`config.mk`:
```
export PLATFORM = ihp-sg13g2
export DESIGN_NAME = regfile_scoreboard_flat
export DESIGN_NICKNAME = d
export VERILOG_FILES = /design/src/rtl/regfile_pkg.sv /design/src/rtl/regfile_scoreboard_if.sv /design/src/rtl/regfile_busy_tracker.sv /design/src/rtl/regfile_scoreboard.sv /design/src/flat_wrapper.sv
export SDC_FILE = /design/constraint.sdc
export NUM_CORES = 1
export LEC_CHECK = 0
export BUFFER_PORTS_ARGS = -buffer_cell sg13g2_buf_1
export CAP_MARGIN = 5
export CORE_UTILIZATION = 54
export DETAILED_ROUTE_END_ITERATION = 8
export PLACE_DENSITY = 0.76
export SYNTH_ARGS = -nofsm -noshare
export SYNTH_HDL_FRONTEND = slang
export SYNTH_SLANG_ARGS = --single-unit
```
`constraint.sdc`:
```
create_clock -name clk -period 6.23 [get_ports clk]
set_input_delay 0 -clock clk [delete_from_list [all_inputs] [get_ports clk]]
set_output_delay 0 -clock clk [all_outputs]
set_load 0.005 [all_outputs]
```
`src/rtl/regfile_pkg.sv`:
```
// -----------------------------------------------------------------------------
// regfile_pkg
// Shared constants for the register file / scoreboard block: default data and
// flags widths and the bit positions of the CLFZN processor flags.
// -----------------------------------------------------------------------------
package regfile_pkg;

    localparam int DATA_W_DEF = 16;
    localparam int FLAG_W_DEF = 5;

    // CLFZN flags register bit order
    localparam int FLAG_C = 4;
    localparam int FLAG_L = 3;
    localparam int FLAG_F = 2;
    localparam int FLAG_Z = 1;
    localparam int FLAG_N = 0;

endpackage

```
`src/rtl/regfile_scoreboard_if.sv`:
```
// -----------------------------------------------------------------------------
// regfile_scoreboard_if
// Bus between the datapath control (master) and the register file (slave).
//   write port : wr_en, wr_addr, wr_data
//   read port A: rd_addr_a -> rd_data_a, busy_a   (combinational)
//   read port B: rd_addr_b -> rd_data_b, busy_b   (combinational)
//   scoreboard : busy_set, busy_addr
//   flags      : flags_en, flags_in -> flags      (registered)
// Handshake: there is no valid/ready pair. Every strobe (wr_en, busy_set,
// flags_en) is a single-cycle request sampled on the rising clock edge and is
// always accepted; the master stalls itself by watching busy_a/busy_b.
// -----------------------------------------------------------------------------
interface regfile_scoreboard_if #(
    parameter int DATA_W = 16,
    parameter int ADDR_W = 4,
    parameter int FLAG_W = 5
);
    logic              wr_en;
    logic [ADDR_W-1:0] wr_addr;
    logic [DATA_W-1:0] wr_data;
    logic [ADDR_W-1:0] rd_addr_a;
    logic [DATA_W-1:0] rd_data_a;
    logic              busy_a;
    logic [ADDR_W-1:0] rd_addr_b;
    logic [DATA_W-1:0] rd_data_b;
    logic              busy_b;
    logic              busy_set;
    logic [ADDR_W-1:0] busy_addr;
    logic              flags_en;
    logic [FLAG_W-1:0] flags_in;
    logic [FLAG_W-1:0] flags;

    modport master (
        output wr_en, wr_addr, wr_data, rd_addr_a, rd_addr_b,
               busy_set, busy_addr, flags_en, flags_in,
        input  rd_data_a, busy_a, rd_data_b, busy_b, flags
    );

    modport slave (
        input  wr_en, wr_addr, wr_data, rd_addr_a, rd_addr_b,
               busy_set, busy_addr, flags_en, flags_in,
        output rd_data_a, busy_a, rd_data_b, busy_b, flags
    );
endinterface

```
`src/rtl/regfile_busy_tracker.sv`:
```
// -----------------------------------------------------------------------------
// regfile_busy_tracker
// One pending bit per register for multi-cycle producers.
//   clk, reset             : clock, async active-high reset (clears all bits)
//   clr_en, clr_addr       : a completed write clears its bit
//   set_en, set_addr       : a newly issued producer sets its bit
//   look_a_addr/look_b_addr: lookup addresses
//   busy_a/busy_b          : registered bit at the lookup address
// Callers pre-qualify clr_en/set_en (range, hardwired zero). Lookups outside
// 0..NUM_REGS-1 return 0.
// -----------------------------------------------------------------------------
module regfile_busy_tracker #(
    parameter int NUM_REGS = 16,
    parameter int ADDR_W   = 4
) (
    input  logic              clk,
    input  logic              reset,
    input  logic              clr_en,
    input  logic [ADDR_W-1:0] clr_addr,
    input  logic              set_en,
    input  logic [ADDR_W-1:0] set_addr,
    input  logic [ADDR_W-1:0] look_a_addr,
    input  logic [ADDR_W-1:0] look_b_addr,
    output logic              busy_a,
    output logic              busy_b
);

    logic [NUM_REGS-1:0] busy_q;
    logic [NUM_REGS-1:0] busy_d;

    always_comb begin
        busy_d = busy_q;
        for (int i = 0; i < NUM_REGS; i++) begin
            if (clr_en && (clr_addr == ADDR_W'(i))) busy_d[i] = 1'b0;
            // Applied after the clear: a new producer issued on the same edge
            // as the old result lands keeps the register pending.
            if (set_en && (set_addr == ADDR_W'(i))) busy_d[i] = 1'b1;
        end
    end

    always_ff @(posedge clk or posedge reset) begin
        if (reset) busy_q <= '0;
        else       busy_q <= busy_d;
    end

    always_comb begin
        busy_a = 1'b0;
        busy_b = 1'b0;
        for (int i = 0; i < NUM_REGS; i++) begin
            if (look_a_addr == ADDR_W'(i)) busy_a = busy_q[i];
            if (look_b_addr == ADDR_W'(i)) busy_b = busy_q[i];
        end
    end

endmodule

```
`src/rtl/regfile_scoreboard.sv`:
```
// -----------------------------------------------------------------------------
// regfile_scoreboard
// Addressed register file: one write port, two combinational read ports,
// optional write-to-read bypass, optional hardwired-zero r0, a per-register
// busy scoreboard and the CLFZN flags register.
//   clk   : rising-edge clock
//   reset : asynchronous active-high; clears registers, busy bits and flags
//           and forces all read outputs to 0 while held
//   bus   : regfile_scoreboard_if.slave (write, two reads, busy_set, flags)
// -----------------------------------------------------------------------------
module regfile_scoreboard
    import regfile_pkg::*;
#(
    parameter int DATA_W   = DATA_W_DEF,
    parameter int NUM_REGS = 16,
    parameter int ADDR_W   = $clog2(NUM_REGS),
    parameter bit ZERO_REG = 1'b0,
    parameter bit BYPASS   = 1'b1,
    parameter int FLAG_W   = FLAG_W_DEF
) (
    input  logic                 clk,
    input  logic                 reset,
    regfile_scoreboard_if.slave  bus
);

    // Address names a real, writable register (in range and not hardwired r0).
    function automatic logic addr_ok(input logic [ADDR_W-1:0] addr);
        return (int'(addr) < NUM_REGS) && !(ZERO_REG && (addr == '0));
    endfunction

    logic [DATA_W-1:0] regs_q [NUM_REGS];
    logic [DATA_W-1:0] regs_d [NUM_REGS];
    logic [FLAG_W-1:0] flags_q;
    logic [FLAG_W-1:0] flags_d;

    logic              wr_ok;
    logic              set_ok;
    logic              rd_ok_a;
    logic              rd_ok_b;
    logic [DATA_W-1:0] raw_a;
    logic [DATA_W-1:0] raw_b;
    logic              trk_busy_a;
    logic              trk_busy_b;

    // Qualified requests. Gating with reset also keeps the bypass path from
    // leaking wr_data onto the read ports while reset is held.
    always_comb begin
        wr_ok   = !reset && bus.wr_en && addr_ok(bus.wr_addr);
        set_ok  = !reset && bus.busy_set && addr_ok(bus.busy_addr);
        rd_ok_a = !reset && addr_ok(bus.rd_addr_a);
        rd_ok_b = !reset && addr_ok(bus.rd_addr_b);
    end

    // Storage next state
    always_comb begin
        regs_d = regs_q;
        for (int i = 0; i < NUM_REGS; i++) begin
            if (wr_ok && (bus.wr_addr == ADDR_W'(i))) regs_d[i] = bus.wr_data;
        end
    end

    always_comb begin
        flags_d = bus.flags_en ? bus.flags_in : flags_q;
    end

    always_ff @(posedge clk or posedge reset) begin
        if (reset) begin
            for (int i = 0; i < NUM_REGS; i++) regs_q[i] <= '0;
            flags_q <= '0;
        end else begin
            regs_q  <= regs_d;
            flags_q <= flags_d;
        end
    end

    regfile_busy_tracker #(
        .NUM_REGS (NUM_REGS),
        .ADDR_W   (ADDR_W)
    ) u_busy (
        .clk         (clk),
        .reset       (reset),
        .clr_en      (wr_ok),
        .clr_addr    (bus.wr_addr),
        .set_en      (set_ok),
        .set_addr    (bus.busy_addr),
        .look_a_addr (bus.rd_addr_a),
        .look_b_addr (bus.rd_addr_b),
        .busy_a      (trk_busy_a),
        .busy_b      (trk_busy_b)
    );

    // Raw array lookups; out-of-range addresses fall through to 0.
    always_comb begin
        raw_a = '0;
        raw_b = '0;
        for (int i = 0; i < NUM_REGS; i++) begin
            if (bus.rd_addr_a == ADDR_W'(i)) raw_a = regs_q[i];
            if (bus.rd_addr_b == ADDR_W'(i)) raw_b = regs_q[i];
        end
    end

    // Read ports. A bypassed read reports not-busy: the value on wr_data is
    // the result the pending bit was waiting for.
    always_comb begin
        bus.rd_data_a = '0;
        bus.busy_a    = 1'b0;
        if (rd_ok_a) begin
            if (BYPASS && wr_ok && (bus.wr_addr == bus.rd_addr_a)) begin
                bus.rd_data_a = bus.wr_data;
            end else begin
                bus.rd_data_a = raw_a;
                bus.busy_a    = trk_busy_a;
            end
        end
    end

    always_comb begin
        bus.rd_data_b = '0;
        bus.busy_b    = 1'b0;
        if (rd_ok_b) begin
            if (BYPASS && wr_ok && (bus.wr_addr == bus.rd_addr_b)) begin
                bus.rd_data_b = bus.wr_data;
            end else begin
                bus.rd_data_b = raw_b;
                bus.busy_b    = trk_busy_b;
            end
        end
    end

    always_comb begin
        bus.flags = flags_q;
    end

endmodule
```
`src/flat_wrapper.sv`:
```
// flat-port wrapper written by rule: the top's interface ports become plain ports
module regfile_scoreboard_flat import regfile_pkg::*;
#(
    parameter int DATA_W   = DATA_W_DEF,
    parameter int NUM_REGS = 16,
    parameter int ADDR_W   = $clog2(NUM_REGS),
    parameter bit ZERO_REG = 1'b0,
    parameter bit BYPASS   = 1'b1,
    parameter int FLAG_W   = FLAG_W_DEF
)
  (clk, reset, bus_wr_en, bus_wr_addr, bus_wr_data, bus_rd_addr_a, bus_rd_addr_b, bus_busy_set, bus_busy_addr, bus_flags_en, bus_flags_in, bus_rd_data_a, bus_busy_a, bus_rd_data_b, bus_busy_b, bus_flags);
  regfile_scoreboard_if #(.DATA_W(DATA_W), .ADDR_W(ADDR_W), .FLAG_W(FLAG_W)) bus_i ();
  input  logic clk;
  input  logic reset;
  input wire logic [$bits(bus_i.wr_en)-1:0] bus_wr_en;
  input wire logic [$bits(bus_i.wr_addr)-1:0] bus_wr_addr;
  input wire logic [$bits(bus_i.wr_data)-1:0] bus_wr_data;
  input wire logic [$bits(bus_i.rd_addr_a)-1:0] bus_rd_addr_a;
  input wire logic [$bits(bus_i.rd_addr_b)-1:0] bus_rd_addr_b;
  input wire logic [$bits(bus_i.busy_set)-1:0] bus_busy_set;
  input wire logic [$bits(bus_i.busy_addr)-1:0] bus_busy_addr;
  input wire logic [$bits(bus_i.flags_en)-1:0] bus_flags_en;
  input wire logic [$bits(bus_i.flags_in)-1:0] bus_flags_in;
  output wire logic [$bits(bus_i.rd_data_a)-1:0] bus_rd_data_a;
  output wire logic [$bits(bus_i.busy_a)-1:0] bus_busy_a;
  output wire logic [$bits(bus_i.rd_data_b)-1:0] bus_rd_data_b;
  output wire logic [$bits(bus_i.busy_b)-1:0] bus_busy_b;
  output wire logic [$bits(bus_i.flags)-1:0] bus_flags;
  assign bus_i.wr_en = bus_wr_en;
  assign bus_i.wr_addr = bus_wr_addr;
  assign bus_i.wr_data = bus_wr_data;
  assign bus_i.rd_addr_a = bus_rd_addr_a;
  assign bus_i.rd_addr_b = bus_rd_addr_b;
  assign bus_i.busy_set = bus_busy_set;
  assign bus_i.busy_addr = bus_busy_addr;
  assign bus_i.flags_en = bus_flags_en;
  assign bus_i.flags_in = bus_flags_in;
  assign bus_rd_data_a = bus_i.rd_data_a;
  assign bus_busy_a = bus_i.busy_a;
  assign bus_rd_data_b = bus_i.rd_data_b;
  assign bus_busy_b = bus_i.busy_b;
  assign bus_flags = bus_i.flags;
  regfile_scoreboard #(.DATA_W(DATA_W), .NUM_REGS(NUM_REGS), .ADDR_W(ADDR_W), .ZERO_REG(ZERO_REG), .BYPASS(BYPASS), .FLAG_W(FLAG_W)) u_core (.clk(clk), .reset(reset), .bus(bus_i));
endmodule
```
==> results.cfg, run 1 <==
[cts]
htreeDepth = 3
tritoncts = done
cts_root_buffer = buf_8
cts.sinks = 277
insertion_delay_ps = 310
cts_buffers = 44
cts_max_path_buffers = 3
clk_pin_slew_worst_paths_ps = 20

[yosys]
synth_warnings = 1
synth_nets = 1593
ys_ff_latch = 277
synth_xor_area_frac = 0.00383
ys_types = 38
synth.avg_cell_area_um2 = 19.6
synth_comb_area_leader = multiplexers
synthSimpleGateAreaFrac = 0.111
netlist_area_um2 = 30300
postSynthCellCount = 1551
synth_seq_area_share = 0.447
synth_compound_area_frac = 0.115
muxShareOfSynthArea = 0.228

[worst_setup_path]
path_cells = buf_1, inv_1, buf_1, buf_1, buf_1, buf_1, buf_1, buf_1, buf_1, o21ai_1, nor2_1, buf_1
end_kind = output port
max_stage_delay_ps = 310
crit_path_start_kind = primary input
r2r_cells = 3
r2r-start = u_core.u_busy.busy_q[7]
crit_top_cell = buf_1
crit_type = primary input to output port
crit_path_top_delay_cell = buf_1
required_ps = 6230
critPathMaxFanout = 8
r2r-end = u_core.u_busy.busy_q[7]
r2r_slack_ps = 5400
worstPathArrival_ps = 2340

[grt]
grt_usage = 0.148
grt_max_degree = 9
overflow = 0
first_global_vias = 14094
grt_pass1_wl_mm = 121
grt_antenna_before_repair = 0

[placed_design]
port_buffers = 80
place_hpwl_mm = 63.9
place_ws_ps = 3990
gp_routability_congestion = 0.640

[die]
die_width_um = 272
num_rows = 62
die_y_um = 272
initial_core_util = 0.547
dieArea_um2 = 74000
fp.coreArea_um2 = 55500
well_tap_count = 0
ios = 81

[sta]
tns_ps = 0
slew_headroom = 0.668
drv_fanout = 0
worstMarginPinSlew_ps = 832
clock_skew_ps = 0
timing.fmax_mhz = 428
slew_viol_final = 0
rsz0062_at_grt = no
post-route-min-period_ps = 2340
finalCritPeriodShare = 0.375
hold_violations = 0
worst_slack_ps = 3890
setup_viol = 0

[drt]
drtIter0Drc = 1882
wl_mm = 84.9
wl_metal2_mm = 34.5
drc = 0
ant_nets = 0
wl_metal4_mm = 10.3
wl_metal3_mm = 38.8
vias = 14597
via_per_inst = 8.41
wl_per_cell_um = 49.0
drt_pass1_iterations = 5

[pwr]
power_density_nw_per_um2 = 167
power.total_mw = 5.37
leakage_nw = 1670
vdd_drop_max_v = 0.00293

[final_layout]
final_layout_size_suffix_gt1_frac = 0.0542
fin_util = 0.582
final_common_cell = mux2_1
final_cell_mix = mux2_1 (362), buf_1 (284), dfrbpq_1 (277)
diodes = 0
final_nets = 1773
areaGrowthSynthToFinish_pct = 6.31
final.fill_count = 2828

[run_status]
status = finished, final reports clean

[min_path]
hold_path.class = primary input to asynchronous set/reset pin

[run]
max_cap_viol_count = 0
==> registers in the layout (all words and copies together) (netlist names) <==
register / flops
u_core.bus.flags: 5
u_core.u_busy.busy_q: 16
u_core.regs_q: 256
==> per-layer routing <==
| layer | global-route usage | share of wire |
|---|---|---|
| Metal5 | 0.00399 | 0.015 |
| Metal4 | 0.0217 | 0.12 |
| Metal3 | 0.246 | 0.46 |
| Metal2 | 0.328 | 0.41 |
==> worst max-delay path: cells and delay by family <==
kind	cells	cell delay, ps
AO/OA/AOI/OAI	1	80
AND/OR/NAND/NOR	1	80
buffers and inverters	10	2160
==> synthesized netlist by cell type (all sizes together) <==
cell type	n	area share
inv	14	0.0033
nand2b	60	0.018
a21oi	47	0.014
and3	5	0.0021
nor3	17	0.0063
nand2	53	0.013
nor4	14	0.0061
a21o	1	0.00042
a22oi	143	0.051
xor2	5	0.0024
buf	187	0.092
nor2b	48	0.015
o21ai	99	0.030
xnor2	3	0.0014
nand3	44	0.013
or2	2	0.00060
and2	50	0.015
dfrbpq	277	0.45
and4	2	0.00096
a221oi	40	0.019
nor2	56	0.015
nand4	13	0.0047
mux2	362	0.22
mux4	9	0.011
==> cell families (layout without fill, tap and decap cells) <==
kind of cell              after synthesis  after routing
and+or+nand+nor                       364            364
muxes                                 371            371
buffers and inverters                 201            385
xor gates and xnor gates                8              8
AOI/OAI and AO/OA                     330            330
DFF                                   277            277
==> area by class of cell <==
class / count / area [µm²] / area share
inverter: 14 / 99.8 / 0.00309
timing repair buffer: 321 / 2670 / 0.0826
multi-input combinational: 1073 / 13900 / 0.430
clock buffer: 50 / 2050 / 0.0636
sequential: 277 / 13600 / 0.421
==> power breakdown <==
group,internal [mW],switching [mW]
Combinational,0.364,0.325
Sequential,2.86,0.220
Clock,1.05,0.556
==> per-stage QoR <==
| step | instance area (µm²) | hold WS [ps] | instances |
|---|---|---|---|
| floorplan | 30300 | 120 | 1551 |
| global placement | 29600 | 187 | 1648 |
| detailed placement | 29600 | 199 | 1648 |
| CTS | 32300 | 134 | 1735 |
| global route | 32300 | 167 | 1735 |
| finish | 32300 | 167 | 1735 |
==> worst max path at each step <==
stage / start / endpoint / slack [ps]
global route: reset / bus_rd_data_b[8] / 3800
detailed placement: reset / bus_rd_data_b[8] / 3990
CTS: reset / bus_rd_data_b[8] / 3970
floorplan: reset / u_core.bus.flags[0] / 1020
global placement: reset / u_core.regs_q[138] / 4060
finish: reset / bus_rd_data_b[8] / 3890
==> timing repair <==
action,in CTS,in global routing
setup endpoints to repair,0,0
hold buffers,37,0
endpoints found under the hold margin,71,0
resized for setup,0,0
setup buffers,0,0
(Power assumes the default switching activity.)
==> inputs of run 2 (changes only) <==
--- a/config.mk
+++ b/config.mk
@@ -5,11 +5,12 @@
 export SDC_FILE = /design/constraint.sdc
 export NUM_CORES = 1
 export LEC_CHECK = 0
+export ABC_AREA = 1
 export BUFFER_PORTS_ARGS = -buffer_cell sg13g2_buf_1
 export CAP_MARGIN = 5
 export CORE_UTILIZATION = 54
 export DETAILED_ROUTE_END_ITERATION = 8
-export PLACE_DENSITY = 0.76
+export PLACE_DENSITY = 0.79
 export SYNTH_ARGS = -nofsm -noshare
 export SYNTH_HDL_FRONTEND = slang
 export SYNTH_SLANG_ARGS = --single-unit
==> constraint.sdc (replaced) <==
create_clock -name clk -period 1.95 [get_ports clk]
set_input_delay 0 -clock clk [delete_from_list [all_inputs] [get_ports clk]]
set_output_delay 0 -clock clk [all_outputs]
set_load 0.005 [all_outputs]
==> run 2 against run 1 <==
Effect of this change:
- routed wire length up 10%
- synthesized cell count increased by 54%
- sequential share of layout area decreased by 3.5 points
- critical path depth unchanged
- final cell count increased by 52%
- global-route usage shrank 0.061 points
- critical path type unchanged
- critical endpoint is now bus_rd_data_a[1]
- largest cell class unchanged
- highest routed layer unchanged
==> results.cfg, run 2 <==
[run_status]
status = finished, final reports clean

[grt]
grt_antenna_before_repair = 0
first_global_vias = 17006
overflow = 0
grt_max_degree = 9
grt_pass1_wl_mm = 135
grt_usage = 0.147

[yosys]
synth_seq_area_share = 0.395
synth.avg_cell_area_um2 = 14.3
yosys-top-cells-count = nand2_1 (455), nor2_1 (362), o21ai_1 (296)
synth_nets = 2436
synth.largest_area_cell = dfrbpq_1
netlist_area_um2 = 34300
postSynthCellCount = 2394
ys_ff_latch = 277
synth.most_common_cell = nand2_1
ys.flop_type = dfrbpq_1
synth_top_area_frac = 0.395
ys_types = 26
synth_area_leaders = dfrbpq_1 (40%), nand2_1 (9.6%), o21ai_1 (7.8%)
synth_warnings = 1

[sta]
tns_ps = 0
slew_headroom = 0.745
hold_violations = 0
post-route-min-period_ps = 1780
finalCritPeriodShare = 0.914
drv_fanout = 0
clock_skew_ps = 0
rsz0062_at_grt = no
worstMarginPinSlew_ps = 639
timing.fmax_mhz = 561
setup_viol = 0
slew_viol_final = 0

[min_path]
hold_path.class = primary input to flop

[placed_design]
dpl_cell_area_um2 = 32600
gp_routability_congestion = 0.588
port_buffers = 80
dp.cells = 2549
place_hpwl_mm = 71.0

[die]
dieArea_um2 = 82500
die_y_um = 287
ios = 81
initial_core_util = 0.547
well_tap_count = 0
fp.coreArea_um2 = 62700
die_width_um = 287
num_rows = 66

[cts]
cts_max_path_buffers = 3
cts.sinks = 277
postCtsSetupRepairBufs = 0
insertion_delay_ps = 310
cts-resized-gates = 0
htreeDepth = 3
postCtsHoldBufs = 31
cts_buffers = 44
cts_root_buffer = buf_8
tritoncts = done
clk_pin_slew_worst_paths_ps = 20

[final_layout]
diodes = 0
final_layout_size_suffix_gt1_frac = 0.168
areaGrowthSynthToFinish_pct = 2.40
instances_no_fill = 2630
largest_register = u_core.regs_q
final_common_cell = nand2_1
final_cell_mix = nand2_1 (455), nor2_1 (362), buf_1 (302)
finalInstanceArea_um2 = 35200
final_nets = 2668
largest_reg_flops = 256

[drt]
vias = 18083
wl_metal2_mm = 36.9
wl_metal4_mm = 12.2
highest_layer = Metal5
wl_metal3_mm = 42.8
drt_pass1_iterations = 7
via_per_inst = 6.88
wl_mm = 93.8
wl_per_cell_um = 35.7
drc = 0
ant_nets = 0
drtIter0Drc = 2077

[worst_setup_path]
end_kind = output port
critPathMaxFanout = 6
crit_type = primary input to output port
crit_path_top_delay_cell = nand2_1
crit_path_start_kind = primary input
r2r-start = u_core.bus.flags[1]
cp-startpoint = bus_rd_addr_a[0]
r2r_slack_ps = 1160
endpoint = bus_rd_data_a[1]
r2r-end = u_core.bus.flags[1]
required_ps = 1950
r2r_cells = 2
worstPathArrival_ps = 1780
max_stage_delay_ps = 530
path_cells = buf_1, inv_4, nor2_2, nand2_1, inv_2, nand2_1, nand2_1, nor2_1, nand3_1, nor2b_1, nor2b_2, buf_1
crit_top_cell = nand2_1

[run]
max_cap_viol_count = 0

[pwr]
leakage_nw = 1930
power.total_mw = 17.0
power_density_nw_per_um2 = 485
vdd_drop_max_v = 0.0227
[run 2: layout make-up]
cell class / count / area [µm²]
clock buffers: 50 / 2050
fillers: 3484 / 27600
inverters: 184 / 1070
multi-input cells: 1739 / 15200
flip-flops and latches: 277 / 13600
repair buffers: 380 / 3290
[run 2: how the worst min path moves through the flow]
stage,slack [ps],end,start,cells after the start
after global routing,10,u_core.regs_q[240],bus_wr_data[0],3
after floorplan,130,u_core.bus.flags[0],bus_flags_in[0],1
after CTS,8,u_core.regs_q[16],bus_wr_data[0],3
after detailed placement,190,u_core.bus.flags[4],bus_flags_in[4],2
final,30,u_core.regs_q[112],bus_wr_data[0],3
after global placement,190,u_core.bus.flags[0],bus_flags_in[0],2
[run 2: per-stage QoR]
| step | utilization | hold slack [ps] | worst slack [ps] |
|---|---|---|---|
| finish | 0.560 | 25.1 | 168 |
| global route | 0.560 | 12.5 | 114 |
| CTS | 0.560 | 8.39 | 227 |
| detailed placement | 0.520 | 189 | 229 |
| global placement | 0.520 | 190 | 311 |
| floorplan | - | 129 | 198 |
[run 2: logic make-up (layout without fill, tap and decap cells)]
| family | Yosys count | after routing | share of synthesized area |
|---|---|---|---|
| DFF | 277 | 277 | 0.395 |
| and+or+nand+nor | 1369 | 1369 | 0.336 |
| muxes | 5 | 5 | 0.00264 |
| xor gates and xnor gates | 3 | 3 | 0.00127 |
| buffers and inverters | 378 | 614 | 0.163 |
| AOI/OAI and AO/OA | 362 | 362 | 0.102 |
[run 2: metal layers]
layer,vias to the layer above,track usage
Metal2,8252,0.323
Metal5,-,0.00400
Metal4,158,0.0218
Metal3,1463,0.249
Metal1,8210,-
[run 2: where the power goes]
group          switching, mW  internal (mW)
logic                   1.28          0.813
clock network           1.80           3.34
registers              0.645           9.17
total                   3.72           13.3
[run 2: critical path: cells and delay by family]
family / cells / cell delay, ps
and+or+nand+nor: 8 / 1180
buffers and inverters: 4 / 580
==> inputs of run 3 (changes only) <==
--- a/config.mk
+++ b/config.mk
@@ -5,7 +5,6 @@
 export SDC_FILE = /design/constraint.sdc
 export NUM_CORES = 1
 export LEC_CHECK = 0
-export ABC_AREA = 1
 export BUFFER_PORTS_ARGS = -buffer_cell sg13g2_buf_1
 export CAP_MARGIN = 5
 export CORE_UTILIZATION = 54
==> run 3 against run 2 <==
Effect of this change:
- cell area fell by 6.7%
- global-route usage shrank 0.15 points
- sequential power is essentially flat
- register-to-register slack lost 50 ps
- critical path depth is the same
- critical path type unchanged
- critical endpoint is now bus_rd_data_a[12]
==> results.cfg, run 3 (synthesis gave the netlist of run 1 again) <==
[drt]
wl_metal3_mm = 38.3
via_per_inst = 8.26
wl_metal2_mm = 34.2
vias = 14737
drtIter0Drc = 1676
ant_nets = 0
drt_pass1_iterations = 5
wl_mm = 84.1
wl_metal4_mm = 10.3
drc = 0
wl_per_cell_um = 47.1

[worst_setup_path]
r2r_slack_ps = 1110
max_stage_delay_ps = 270
end_kind = output port
crit_path_top_delay_cell = nor4_1
crit_path_start_kind = primary input
crit_type = primary input to output port
crit_top_cell = buf_1
critPathMaxFanout = 8
path_cells = buf_1, buf_1, buf_1, buf_1, buf_1, nor3_2, a22oi_1, or2_1, nand3_1, nor4_1, nor2_1, buf_1
required_ps = 1950
worstPathArrival_ps = 1810

[placed_design]
gp_routability_congestion = 0.619
place_hpwl_mm = 63.5
dpl_cell_area_um2 = 30200
port_buffers = 80

[final_layout]
final_common_cell = mux2_1
diodes = 0
final.fill_count = 2751
largest_reg_flops = 256
final_cell_mix = mux2_1 (362), buf_1 (280), dfrbpq_1 (277)
largest_register = u_core.regs_q
areaGrowthSynthToFinish_pct = 8.11
finalInstanceArea_um2 = 32800
final_nets = 1822
final_layout_size_suffix_gt1_frac = 0.0841

[grt]
grt_max_degree = 9
grt_antenna_before_repair = 0
grt_pass1_wl_mm = 120
overflow = 0
first_global_vias = 14166
grt_usage = 0.146

[die]
dieArea_um2 = 74000
num_rows = 62
well_tap_count = 0
die_y_um = 272
fp.coreArea_um2 = 55500
ios = 81
die_width_um = 272
initial_core_util = 0.547

[cts]
clk_pin_slew_worst_paths_ps = 20
insertion_delay_ps = 310
cts_root_buffer = buf_8
cts_max_path_buffers = 3
cts.sinks = 277
tritoncts = done
postCtsSetupRepairBufs = 0
postCtsHoldBufs = 34
htreeDepth = 3
cts_buffers = 44
cts-resized-gates = 0

[sta]
post-route-min-period_ps = 1810
finalCritPeriodShare = 0.929
slew_headroom = 0.754
hold_violations = 0
worstMarginPinSlew_ps = 616
slew_viol_final = 0
setup_viol = 0
tns_ps = 0
timing.fmax_mhz = 552
rsz0062_at_grt = no
clock_skew_ps = 0
drv_fanout = 0

[pwr]
leakage_nw = 1650
power_density_nw_per_um2 = 523
vdd_drop_max_v = 0.00690

[run]
max_cap_viol_count = 0

[run_status]
status = finished, final reports clean

[min_path]
hold_path.class = primary input to flop
## run 3: cell count changes in the layout (fill, tap and decap cells not counted), sizes merged, moves of 40 or more
cell,change
nand2,-616
mux2,+357
nor2,-352
o21ai,-197
inv,-170
a22oi,+143
nand3,-124
nand2b,+60
and2,+50
a221oi,+40
## run 3: path summary, 6_finish.rpt
path | from | end | depth (start not counted)
hold reg to reg | u_core.u_busy.busy_q[7] | u_core.u_busy.busy_q[7] | 2
min in group asynchronous | reset | u_core.u_busy.busy_q[5] | 3
setup reg to reg | u_core.u_busy.busy_q[15] | u_core.u_busy.busy_q[15] | 3
max in group asynchronous | reset | u_core.regs_q[85] | 6
hold / removal | bus_wr_data[4] | u_core.regs_q[164] | 3
setup / recovery | bus_rd_addr_a[3] | bus_rd_data_a[12] | 12
## run 3: metrics by stage
| step | hold slack (ps) | std cells | utilization | total power [mW] | setup WS, ps |
|---|---|---|---|---|---|
| 6_report | 55.2 | 1784 | 0.591 | 17.2 | 139 |
| 5_1_grt | 43.4 | 1784 | 0.591 | 17.5 | 121 |
| 4_1_cts | 32.8 | 1784 | 0.591 | 17.0 | 268 |
| 3_5_place_dp | 189 | 1700 | 0.544 | 11.9 | 297 |
| 3_3_place_gp | 186 | 1700 | 0.544 | 11.8 | 340 |
| 2_1_floorplan | 120 | 1551 | - | 11.2 | 254 |
## run 3: power breakdown
group	internal, mW	switching, mW	total (mW)
sequential	9.13	0.710	9.84
combinational	1.18	1.03	2.21
clock	3.34	1.77	5.12
total	13.7	3.51	17.2
## run 3: final cells by class
cell class | instances | area [µm²] | share of cell area
Multi-Input combinational cell | 1073 | 13900 | 0.423
Clock buffer | 50 | 2050 | 0.0625
Timing Repair Buffer | 370 | 3210 | 0.0978
Sequential cell | 277 | 13600 | 0.414
Inverter | 14 | 99.8 | 0.00304
## run 3: metal layers
layer   vias up  share of wire  track usage
Metal1     6326              -            -
Metal2     6906           0.41        0.323
Metal3     1369           0.46        0.242
Metal4      136           0.12       0.0239
Metal5        -          0.015      0.00296
## run 3: critical path: cells and delay by family
| kind | cells | cell delay [ps] |
|---|---|---|
| buffers and inverters | 6 | 1030 |
| AOI/OAI and AO/OA | 1 | 100 |
| and+or+nand+nor | 5 | 670 |
